==> src/rtl/demux_1_4_serial_dispatcher_pkg.sv <==
// demux_1_4_serial_dispatcher_pkg: shared state encoding and default sizes for the demux feeder
package demux_1_4_serial_dispatcher_pkg;
  typedef enum logic [1:0] {IDLE = 2'd0, SHIFT = 2'd1, GAP = 2'd2} state_t;
  localparam int DEF_DATA_W = 8;
  localparam int DEF_NUM_CH = 4;
  localparam int DEF_HOLD_CYCLES = 1;
endpackage

==> src/rtl/demux_1_4_serial_dispatcher_bit_hold_timer.sv <==
// demux_1_4_serial_dispatcher_bit_hold_timer: per-bit hold down-counter with one-cycle expire
module demux_1_4_serial_dispatcher_bit_hold_timer #(
  parameter int HOLD_CYCLES = 1
) (
  input  logic clk,
  input  logic rst,
  input  logic load,
  input  logic en,
  output logic expire
);
  localparam int CW = HOLD_CYCLES > 1 ? $clog2(HOLD_CYCLES) : 1;
  localparam logic [CW-1:0] TOP = CW'(HOLD_CYCLES - 1);
  logic [CW-1:0] cnt;
  assign expire = en && cnt == '0;
  // reload at every bit boundary so each bit gets a fresh hold window
  always_ff @(posedge clk)
    if (rst) cnt <= '0;
    else if (load || expire) cnt <= TOP;
    else if (en) cnt <= cnt - 1'b1;
endmodule

==> src/rtl/demux_1_4_serial_dispatcher.sv <==
// demux_1_4_serial_dispatcher: serializes a word LSB-first with a one-hot lane select for the 1:4 demux
module demux_1_4_serial_dispatcher
  import demux_1_4_serial_dispatcher_pkg::*;
#(
  parameter int DATA_W = DEF_DATA_W,
  parameter int NUM_CH = DEF_NUM_CH,
  parameter int HOLD_CYCLES = DEF_HOLD_CYCLES
) (
  input  logic                      i_clk,
  input  logic                      i_rst,
  input  logic                      i_valid,
  output logic                      o_ready,
  input  logic [DATA_W-1:0]         i_data,
  input  logic [$clog2(NUM_CH)-1:0] i_ch,
  output logic                      o_a,
  output logic [NUM_CH-1:0]         o_sel_code,
  output logic                      o_busy,
  output logic                      o_done,
  output logic                      o_err
);
  localparam int BW = DATA_W > 1 ? $clog2(DATA_W) : 1;
  state_t state, state_n;
  logic [DATA_W-1:0] sh;
  logic [BW-1:0] bit_cnt;
  logic err_l, accept, expire, last, ch_ok;
  assign accept = i_valid && state == IDLE;
  assign last = expire && bit_cnt == BW'(DATA_W - 1);
  assign ch_ok = 32'(i_ch) < NUM_CH;
  assign o_ready = state == IDLE;
  assign o_busy = state != IDLE;
  assign o_a = sh[0];
  demux_1_4_serial_dispatcher_bit_hold_timer #(.HOLD_CYCLES(HOLD_CYCLES)) u_timer (
    .clk(i_clk),
    .rst(i_rst),
    .load(accept),
    .en(state == SHIFT),
    .expire(expire)
  );
  // state register
  always_ff @(posedge i_clk)
    state <= i_rst ? IDLE : state_n;
  // IDLE -> SHIFT on accept, SHIFT -> GAP after the last bit's hold, GAP always returns to IDLE
  always_comb
    state_n = state == IDLE ? (accept ? SHIFT : IDLE) : state == SHIFT ? (last ? GAP : SHIFT) : IDLE;
  // shift register, bit counter and lane select; sh is cleared when the word ends so o_a idles low
  always_ff @(posedge i_clk)
    if (i_rst) begin
      sh <= '0;
      bit_cnt <= '0;
      o_sel_code <= '0;
      err_l <= 1'b0;
      o_done <= 1'b0;
      o_err <= 1'b0;
    end else begin
      o_done <= last;
      o_err <= last && err_l;
      if (accept) begin
        sh <= i_data;
        o_sel_code <= ch_ok ? NUM_CH'(1) << i_ch : '0;
        err_l <= !ch_ok;
      end else if (last) begin
        sh <= '0;
        bit_cnt <= '0;
        o_sel_code <= '0;
      end else if (expire) begin
        sh <= sh >> 1;
        bit_cnt <= bit_cnt + 1'b1;
      end
    end
endmodule

==> config.mk <==
export PLATFORM = ihp-sg13g2
export DESIGN_NAME = demux_1_4_serial_dispatcher
export DESIGN_NICKNAME = d
export VERILOG_FILES = /design/src/rtl/demux_1_4_serial_dispatcher_pkg.sv /design/src/rtl/demux_1_4_serial_dispatcher_bit_hold_timer.sv /design/src/rtl/demux_1_4_serial_dispatcher.sv
export SDC_FILE = /design/constraint.sdc
export NUM_CORES = 1
export LEC_CHECK = 0
export ABC_CLOCK_PERIOD_IN_PS = 1300
export BUFFER_PORTS_ARGS = -buffer_cell sg13g2_buf_1
export CELL_PAD_IN_SITES_DETAIL_PLACEMENT = 1
export CELL_PAD_IN_SITES_GLOBAL_PLACEMENT = 2
export CORE_MARGIN = 20
export CORE_UTILIZATION = 35
export DETAILED_ROUTE_END_ITERATION = 10
export HOLD_SLACK_MARGIN = 0.03
export PLACE_DENSITY_LB_ADDON = 0.1
export REMOVE_ABC_BUFFERS = 1
export SLEW_MARGIN = 20
export SYNTH_ARGS = -nofsm -noshare
export SYNTH_HDL_FRONTEND = slang
export SYNTH_SLANG_ARGS = --single-unit
export TNS_END_PERCENT = 100
==> constraint.sdc <==
create_clock -name i_clk -period 1.3 [get_ports i_clk]
set_input_delay 0.195 -clock i_clk [delete_from_list [all_inputs] [get_ports i_clk]]
set_output_delay 0.195 -clock i_clk [all_outputs]
set_load 0.005 [all_outputs]
==> impl_metrics.prom, run 1 <==
# TYPE chip_impl_metric gauge
chip_impl_metric{name="die_h",unit="µm"} 112
chip_impl_metric{name="r2r_cells",unit=""} 5
chip_impl_metric{name="design.die.area",unit="µm²"} 12500
chip_impl_metric{name="fin_util",unit="%"} 43.5
chip_impl_info{name="cp-start-kind",value="register"} 1
chip_impl_metric{name="syn_avg_cell_area",unit="µm²"} 17.1
chip_impl_metric{name="achievable-frequency",unit="GHz"} 0.918
chip_impl_info{name="tritoncts",value="built"} 1
chip_impl_metric{name="ioPinCount",unit=""} 22
chip_impl_info{name="min_delay_worst_endpoint",value="sh[7]"} 1
chip_impl_metric{name="synth_cell_types",unit=""} 25
chip_impl_metric{name="hold_slack",unit="ns"} 0.177
chip_impl_metric{name="syn2layout_area_growth",unit="%"} 16.9
chip_impl_metric{name="detailedRoute.firstPassIterationCount",unit=""} 4
chip_impl_metric{name="finClkSkew",unit="ns"} 0.00187
chip_impl_info{name="worst_r2r_endpoint",value="sh[4]"} 1
chip_impl_metric{name="finalCritPeriodShare",unit="%"} 83.8
chip_impl_metric{name="min_path_cells",unit=""} 3
chip_impl_metric{name="cts-buffers-inserted",unit=""} 5
chip_impl_metric{name="grt_pass1_vias",unit=""} 908
chip_impl_metric{name="p_switching",unit="µW"} 204
chip_impl_metric{name="layout.filler_cells",unit=""} 368
chip_impl_metric{name="share_seq_of_total_power",unit="%"} 69.2
chip_impl_metric{name="clkSinkCount",unit=""} 19
chip_impl_metric{name="final-max-slew-violation-count",unit=""} 0
chip_impl_metric{name="post_dp_hpwl",unit="µm"} 2730
chip_impl_info{name="status",value="completed"} 1
chip_impl_metric{name="portBuffers",unit=""} 20
chip_impl_metric{name="dp_worst_setup_slack",unit="ns"} 0.213
chip_impl_info{name="r2r-start",value="state[0]"} 1
chip_impl_metric{name="std_cell_rows",unit=""} 18
chip_impl_metric{name="comb_pwr_share",unit="%"} 7.8
chip_impl_metric{name="n_antenna_cell",unit=""} 0
chip_impl_metric{name="power_frac_clock",unit="%"} 23.0
chip_impl_metric{name="worst_skew_pair.late_latency",unit="ns"} 0.19
chip_impl_metric{name="timing.critical_path.required",unit="ns"} 1.36
chip_impl_metric{name="r2r_slack",unit="ns"} 0.21
chip_impl_metric{name="ys_seq_elements",unit=""} 19
chip_impl_metric{name="yosys_warnings",unit=""} 1
chip_impl_metric{name="pin_count_of_the_biggest_net_entering_global_routing",unit=""} 9
chip_impl_info{name="holdCritPathClass",value="primary input to register"} 1
chip_impl_info{name="timing.hold.worst.start",value="i_data[7]"} 1
chip_impl_metric{name="p_leak",unit="nW"} 161
chip_impl_metric{name="start_util",unit="%"} 37.2
chip_impl_metric{name="setup_viol_count_final",unit=""} 0
chip_impl_metric{name="antenna_left",unit=""} 0
chip_impl_metric{name="vdd_ir_drop_max",unit="V"} 0.00236
chip_impl_info{name="clock-root-buffer",value="sg13g2_buf_4"} 1
chip_impl_metric{name="grt_usage",unit="%"} 4.22
chip_impl_metric{name="detail_route.wirelength",unit="µm"} 3520
chip_impl_metric{name="drt_drc_violations_left",unit=""} 0
chip_impl_metric{name="hold_violations",unit=""} 0
chip_impl_metric{name="core_box_area",unit="µm²"} 4870
chip_impl_metric{name="fin_tns_setup",unit="ns"} 0
chip_impl_metric{name="number_of_antenna_violations_at_the_first_check_in_global_routing",unit=""} 0
chip_impl_metric{name="drv.max_cap_violation_count",unit=""} 0
chip_impl_metric{name="cts.reportedPaths.clkPinSlew",unit="ns"} 0.04
chip_impl_metric{name="layout-drive-gt1-share",unit="%"} 5.41
chip_impl_metric{name="post-route-worst-setup-slack",unit="ns"} 0.210
chip_impl_info{name="flip_flop_cell_with_the_highest_count_after_synthesis",value="sg13g2_dfrbpq_1"} 1
chip_impl_metric{name="tightestPinTransition",unit="ns"} 0.302
chip_impl_metric{name="dr.first_iter.drc_count",unit=""} 31
chip_impl_metric{name="layout_min_cycle_time",unit="ns"} 1.09
chip_impl_metric{name="internal_power",unit="mW"} 1.01
chip_impl_metric{name="max-clock-path-buffers",unit=""} 2
chip_impl_metric{name="netlist_area",unit="µm²"} 1810
chip_impl_metric{name="max-slew-margin-rel",unit="%"} 87.9
chip_impl_metric{name="via_count",unit=""} 819
chip_impl_metric{name="taps",unit=""} 0
chip_impl_metric{name="netSwitchingFraction",unit="%"} 16.9
chip_impl_info{name="endpoint_kind",value="register"} 1
chip_impl_metric{name="avgViaCountPerCell",unit=""} 5.53
chip_impl_metric{name="grt-ovfl-total",unit=""} 0
chip_impl_metric{name="layout.nets",unit=""} 162
chip_impl_metric{name="grt_pass1_wl",unit="µm"} 5680
chip_impl_metric{name="fanout_violations",unit=""} 0
chip_impl_metric{name="finalPower",unit="mW"} 1.21
chip_impl_info{name="rsz_0062_raised_after_global_routing",value="no"} 1
chip_impl_metric{name="cts_resized",unit=""} 0
chip_impl_metric{name="instance_count_of_the_mapped_netlist",unit=""} 106
chip_impl_metric{name="ctsHoldBuffers",unit=""} 0
chip_impl_metric{name="postCtsSetupRepairBufs",unit=""} 0
chip_impl_metric{name="die_outline_width",unit="µm"} 112
chip_impl_metric{name="cellPowerDensity",unit="nW/µm²"} 571
chip_impl_info{name="critical_path_class",value="register to register"} 1
chip_impl_metric{name="data_arrival_at_the_endpoint_of_the_critical_path",unit="ns"} 1.15
chip_impl_metric{name="globalplace.congestion",unit=""} 0.484
chip_impl_metric{name="crit_path_max_fanout",unit=""} 7
chip_impl_metric{name="ctsHtreeMaxLevel",unit=""} 2
chip_impl_metric{name="synth.yosys.seq_area_share",unit="%"} 51.4
chip_impl_metric{name="average_wire_per_cell_in_the_routed_design",unit="µm"} 23.8
==> cell usage in the layout (no fill, tap or decap) <==
cell              n
sg13g2_a21o_1     1
sg13g2_a21oi_1   13
sg13g2_a221oi_1   7
sg13g2_and2_1     1
sg13g2_and3_1     1
sg13g2_buf_1     26
sg13g2_buf_4      5
sg13g2_dfrbpq_1  19
sg13g2_inv_1      3
sg13g2_nand2_1    1
sg13g2_nand2_2    1
sg13g2_nand2b_1   7
sg13g2_nand2b_2   1
sg13g2_nand3_1    7
sg13g2_nand3b_1  10
sg13g2_nand4_1    1
sg13g2_nor2_1    17
sg13g2_nor2b_1    1
sg13g2_nor3_1     1
sg13g2_nor3_2     1
sg13g2_or3_1      1
sg13g2_tiehi     19
sg13g2_tielo      1
sg13g2_xnor2_1    1
sg13g2_xor2_1     2
==> routing by layer <==
metal	wire length, µm	track usage, %	up-vias	share of wire, %
Metal5	0	0	-	0
Metal2	2040	11.3	363	58
Metal4	13	0	0	0.37
Metal3	1460	6.26	6	42
Metal1	-	-	450	-
==> per-stage QoR <==
step | instances | area, µm²
after floorplan | 116 | 1850
after global placement | 142 | 2040
after detailed placement | 142 | 2040
after CTS | 148 | 2120
after global routing | 148 | 2120
final | 148 | 2120
==> power by group through the flow <==
stage               registers (mW)  clock network [mW]  logic, mW
floorplan                    0.844                   0     0.0536
global placement             0.846                   0     0.0931
detailed placement           0.846                   0     0.0947
CTS                          0.837               0.291     0.0956
global route                 0.839               0.313      0.108
finish                       0.837               0.279     0.0945
==> how the worst max path moves through the flow <==
stage | start | endpoint | slack [ns] | cells past startpoint
6_report | state[0] | sh[4] | 0.21 | 5
5_1_grt | state[0] | o_sel_code[3] | 0.11 | 4
4_1_cts | state[0] | o_sel_code[3] | 0.20 | 4
3_5_place_dp | state[0] | o_sel_code[3] | 0.21 | 4
3_3_place_gp | state[0] | sh[0] | 0.21 | 5
2_1_floorplan | state[0] | o_sel_code[0] | 0.37 | 4
==> layout make-up <==
type / count / area, µm² / share of cell area [%]
repair buffers: 26 / 189 / 8.90
multi-input cells: 75 / 766 / 36.1
flip-flops and latches: 19 / 931 / 43.9
tie cells: 20 / 145 / 6.85
inverters: 2 / 10.9 / 0.514
clock inverters: 1 / 5.44 / 0.257
clock buffers: 5 / 72.6 / 3.42
==> Yosys cell counts, types with 2 or more instances <==
cell             instances  area [µm²]
sg13g2_nand3b_1         10         127
sg13g2_buf_1             6        43.5
sg13g2_buf_8             2        47.2
sg13g2_nand2b_1          7        63.5
sg13g2_a21oi_1          13         118
sg13g2_nand3_1           7        63.5
sg13g2_a221oi_1          7         102
sg13g2_nor2_1           17         123
sg13g2_dfrbpq_1         19         931
sg13g2_xor2_1            2        29.0
sg13g2_inv_1             2        10.9
==> kinds of logic after synthesis <==
| family | share of synthesized area, % |
|---|---|
| AO/OA/AOI/OAI | 12.8 |
| XOR/XNOR | 2.40 |
| buffers and inverters | 5.61 |
| flip-flops | 51.4 |
| other | 0.801 |
| AND/OR/NAND/NOR | 27.0 |
==> critical path, cell delays in order (launching register included) <==
cell and delay, ns:
sg13g2_dfrbpq_1 0.24, sg13g2_buf_1 0.17, sg13g2_nand2b_2 0.08, sg13g2_nor3_2 0.25, sg13g2_a221oi_1 0.15, sg13g2_nor2_1 0.07
==> flip-flops by register name (all words and copies together) (netlist names) <==
register     count
bit_cnt          3
o_done           1
o_sel_code       4
sh               8
state            2
u_timer.cnt      1
Power figures use the tool's default switching activity.
==> run 2, diff against run 1 <==
ABC_CLOCK_PERIOD_IN_PS = 1000   (was 1300)
CORE_UTILIZATION = 32   (was 35)
clock period = 1 ns   (was 1.3 ns; I/O delays follow)
==> run 2 against run 1 <==
Compared with the run above: first-iteration DRC count increased by 45%; global-route usage fell by 0.31 points; worst hold slack lost 0.040 ns; setup slack lost 0.13 ns; core utilization shrank 3.8 points; critical endpoint is now sh[1].
==> impl_metrics.prom, run 2 (synthesis gave the netlist of run 1 again) <==
# TYPE chip_impl_metric gauge
chip_impl_metric{name="placed_cells",unit=""} 144
chip_impl_info{name="reg_top3",value="sh: 8 flops, o_sel_code: 4 flops, bit_cnt: 3 flops"} 1
chip_impl_metric{name="syn2layout_area_growth",unit="%"} 18.0
chip_impl_metric{name="setup_viol_count_final",unit=""} 0
chip_impl_metric{name="routed-wl-metal3",unit="µm"} 1570
chip_impl_metric{name="grt_pass1_vias",unit=""} 902
chip_impl_info{name="final_cell_mix",value="sg13g2_buf_1, sg13g2_dfrbpq_1, sg13g2_tiehi"} 1
chip_impl_metric{name="min_path_cells",unit=""} 2
chip_impl_info{name="route.top_layer_used",value="Metal4"} 1
chip_impl_metric{name="start_util",unit="%"} 33.7
chip_impl_metric{name="std_cell_rows",unit=""} 19
chip_impl_metric{name="dr.first_iter.drc_count",unit=""} 45
chip_impl_info{name="cp-start-kind",value="register"} 1
chip_impl_info{name="crit_path_top_delay_cell",value="sg13g2_nor3_2"} 1
chip_impl_metric{name="final_cell_count_without_fillers",unit=""} 150
chip_impl_metric{name="layout-drive-gt1-share",unit="%"} 6.67
chip_impl_metric{name="grt-ovfl-total",unit=""} 0
chip_impl_metric{name="final-max-slew-violation-count",unit=""} 0
chip_impl_metric{name="die_h",unit="µm"} 115
chip_impl_metric{name="timing.critical_path.required",unit="ns"} 1.06
chip_impl_metric{name="max-slew-margin-rel",unit="%"} 89.3
chip_impl_metric{name="pin_count_of_the_biggest_net_entering_global_routing",unit=""} 9
chip_impl_metric{name="avgViaCountPerCell",unit=""} 5.45
chip_impl_metric{name="post_dp_hpwl",unit="µm"} 2670
chip_impl_info{name="tritoncts",value="built"} 1
chip_impl_metric{name="design.die.area",unit="µm²"} 13300
chip_impl_metric{name="ctsHtreeMaxLevel",unit=""} 2
chip_impl_metric{name="crit_path_max_fanout",unit=""} 7
chip_impl_metric{name="globalplace.congestion",unit=""} 0.500
chip_impl_metric{name="postCtsSetupRepairBufs",unit=""} 0
chip_impl_metric{name="layout_min_cycle_time",unit="ns"} 0.924
chip_impl_metric{name="layout.nets",unit=""} 164
chip_impl_metric{name="hold_violations",unit=""} 0
chip_impl_metric{name="fin_tns_setup",unit="ns"} 0
chip_impl_info{name="timing.critical_path.cells",value="nand2b_2 -> nor3_2 -> a221oi_1 -> nor2_1"} 1
chip_impl_metric{name="detailedRoute.firstPassIterationCount",unit=""} 4
chip_impl_metric{name="data_arrival_at_the_endpoint_of_the_critical_path",unit="ns"} 0.99
chip_impl_metric{name="detail_route.wirelength",unit="µm"} 3460
chip_impl_metric{name="clkSinkCount",unit=""} 19
chip_impl_metric{name="fanout_violations",unit=""} 0
chip_impl_metric{name="ioPinCount",unit=""} 22
chip_impl_metric{name="p_leak",unit="nW"} 196
chip_impl_info{name="status",value="completed"} 1
chip_impl_metric{name="grt_usage",unit="%"} 3.91
chip_impl_metric{name="average_wire_per_cell_in_the_routed_design",unit="µm"} 23.0
chip_impl_metric{name="cts-buffers-inserted",unit=""} 5
chip_impl_info{name="worst_r2r_endpoint",value="sh[1]"} 1
chip_impl_metric{name="r2r_cells",unit=""} 4
chip_impl_metric{name="r2r_slack",unit="ns"} 0.08
chip_impl_info{name="endpoint_kind",value="register"} 1
chip_impl_metric{name="vdd_ir_drop_max",unit="V"} 0.00284
chip_impl_info{name="most_common_cell_after_layout_fill_and_taps_aside",value="sg13g2_buf_1"} 1
chip_impl_info{name="max_flop_register",value="sh"} 1
chip_impl_metric{name="core_box_area",unit="µm²"} 5380
chip_impl_metric{name="metal2Wirelength",unit="µm"} 1820
chip_impl_metric{name="critical-path-max-stage-delay",unit="ns"} 0.23
chip_impl_metric{name="taps",unit=""} 0
chip_impl_info{name="min_delay_worst_endpoint",value="o_sel_code[0]"} 1
chip_impl_info{name="r2r-start",value="state[1]"} 1
chip_impl_metric{name="cts.reportedPaths.clkPinSlew",unit="ns"} 0.04
chip_impl_metric{name="max-clock-path-buffers",unit=""} 2
chip_impl_metric{name="worst_skew_pair.late_latency",unit="ns"} 0.19
chip_impl_info{name="critical_path_class",value="register to register"} 1
chip_impl_metric{name="cellPowerDensity",unit="nW/µm²"} 734
chip_impl_metric{name="achievable-frequency",unit="GHz"} 1.08
chip_impl_metric{name="number_of_antenna_violations_at_the_first_check_in_global_routing",unit=""} 0
chip_impl_metric{name="finalCritPeriodShare",unit="%"} 92.4
chip_impl_metric{name="drt_drc_violations_left",unit=""} 0
chip_impl_info{name="timing.hold.worst.start",value="i_rst"} 1
chip_impl_metric{name="portBuffers",unit=""} 20
chip_impl_metric{name="n_antenna_cell",unit=""} 0
chip_impl_metric{name="grt_pass1_wl",unit="µm"} 5700
chip_impl_metric{name="die_outline_width",unit="µm"} 115
chip_impl_metric{name="via_count",unit=""} 817
chip_impl_metric{name="tightestPinTransition",unit="ns"} 0.269
chip_impl_metric{name="largest_register_ffs",unit=""} 8
chip_impl_metric{name="detailroute.wirelength.metal4",unit="µm"} 60
chip_impl_metric{name="drv.max_cap_violation_count",unit=""} 0
chip_impl_metric{name="finClkSkew",unit="ns"} 0.00197
chip_impl_info{name="holdCritPathClass",value="primary input to register"} 1
chip_impl_info{name="clock-root-buffer",value="sg13g2_buf_4"} 1
chip_impl_info{name="rsz_0062_raised_after_global_routing",value="no"} 1
chip_impl_metric{name="antenna_left",unit=""} 0
-- run 2: per-layer routing --
| layer | track usage [%] | up-vias |
|---|---|---|
| Metal5 | 0 | - |
| Metal4 | 0 | 0 |
| Metal3 | 6.38 | 7 |
| Metal2 | 9.70 | 358 |
| Metal1 | - | 452 |
-- run 2: critical path: cells and delay by family, from the launching register on --
kind / cells / cell delay (ns)
compound gates: 1 / 0.16
flops: 1 / 0.21
simple gates: 3 / 0.43
-- run 2: power by group --
group          internal, mW  switching (mW)  total, mW
clock network         0.187           0.170      0.357
logic                0.0525          0.0734      0.126
registers              1.07          0.0169       1.09
total                  1.31           0.261       1.57
-- run 2: per-stage QoR --
| step | hold WS [ns] | power, mW | util [%] | worst slack [ns] | area (µm²) |
|---|---|---|---|---|---|
| floorplan | 0.203 | 1.17 | - | 0.0713 | 1850 |
| global placement | 0.288 | 1.22 | 38.3 | 0.0909 | 2060 |
| detailed placement | 0.301 | 1.23 | 38.3 | 0.0644 | 2060 |
| CTS | 0.133 | 1.59 | 39.7 | 0.0497 | 2140 |
| global route | 0.138 | 1.65 | 39.8 | 0.00379 | 2140 |
| finish | 0.137 | 1.57 | 39.8 | 0.0761 | 2140 |
-- run 2: layout make-up --
| class | count | area, µm² |
|---|---|---|
| fill | 395 | 3240 |
| timing repair buffer | 28 | 205 |
| multi-input combinational | 75 | 769 |
| inverter | 2 | 10.9 |
| clock buffer | 5 | 72.6 |
| tie | 20 | 145 |
| clock inverter | 1 | 5.44 |
| sequential | 19 | 931 |
-- run 2: what timing repair did --
item	in CTS	in global routing
hold buffers	0	0
endpoints found under the setup margin	0	6
gates resized for setup	0	1
-- run 2: worst max-delay path by stage --
stage / start / cells past startpoint / slack, ns / end
2_1_floorplan: state[0] / 4 / 0.07 / o_sel_code[0]
3_3_place_gp: state[1] / 4 / 0.09 / sh[0]
3_5_place_dp: state[1] / 4 / 0.06 / sh[0]
4_1_cts: state[1] / 4 / 0.05 / sh[0]
5_1_grt: state[1] / 4 / 0.004 / sh[0]
6_report: state[1] / 4 / 0.08 / sh[1]
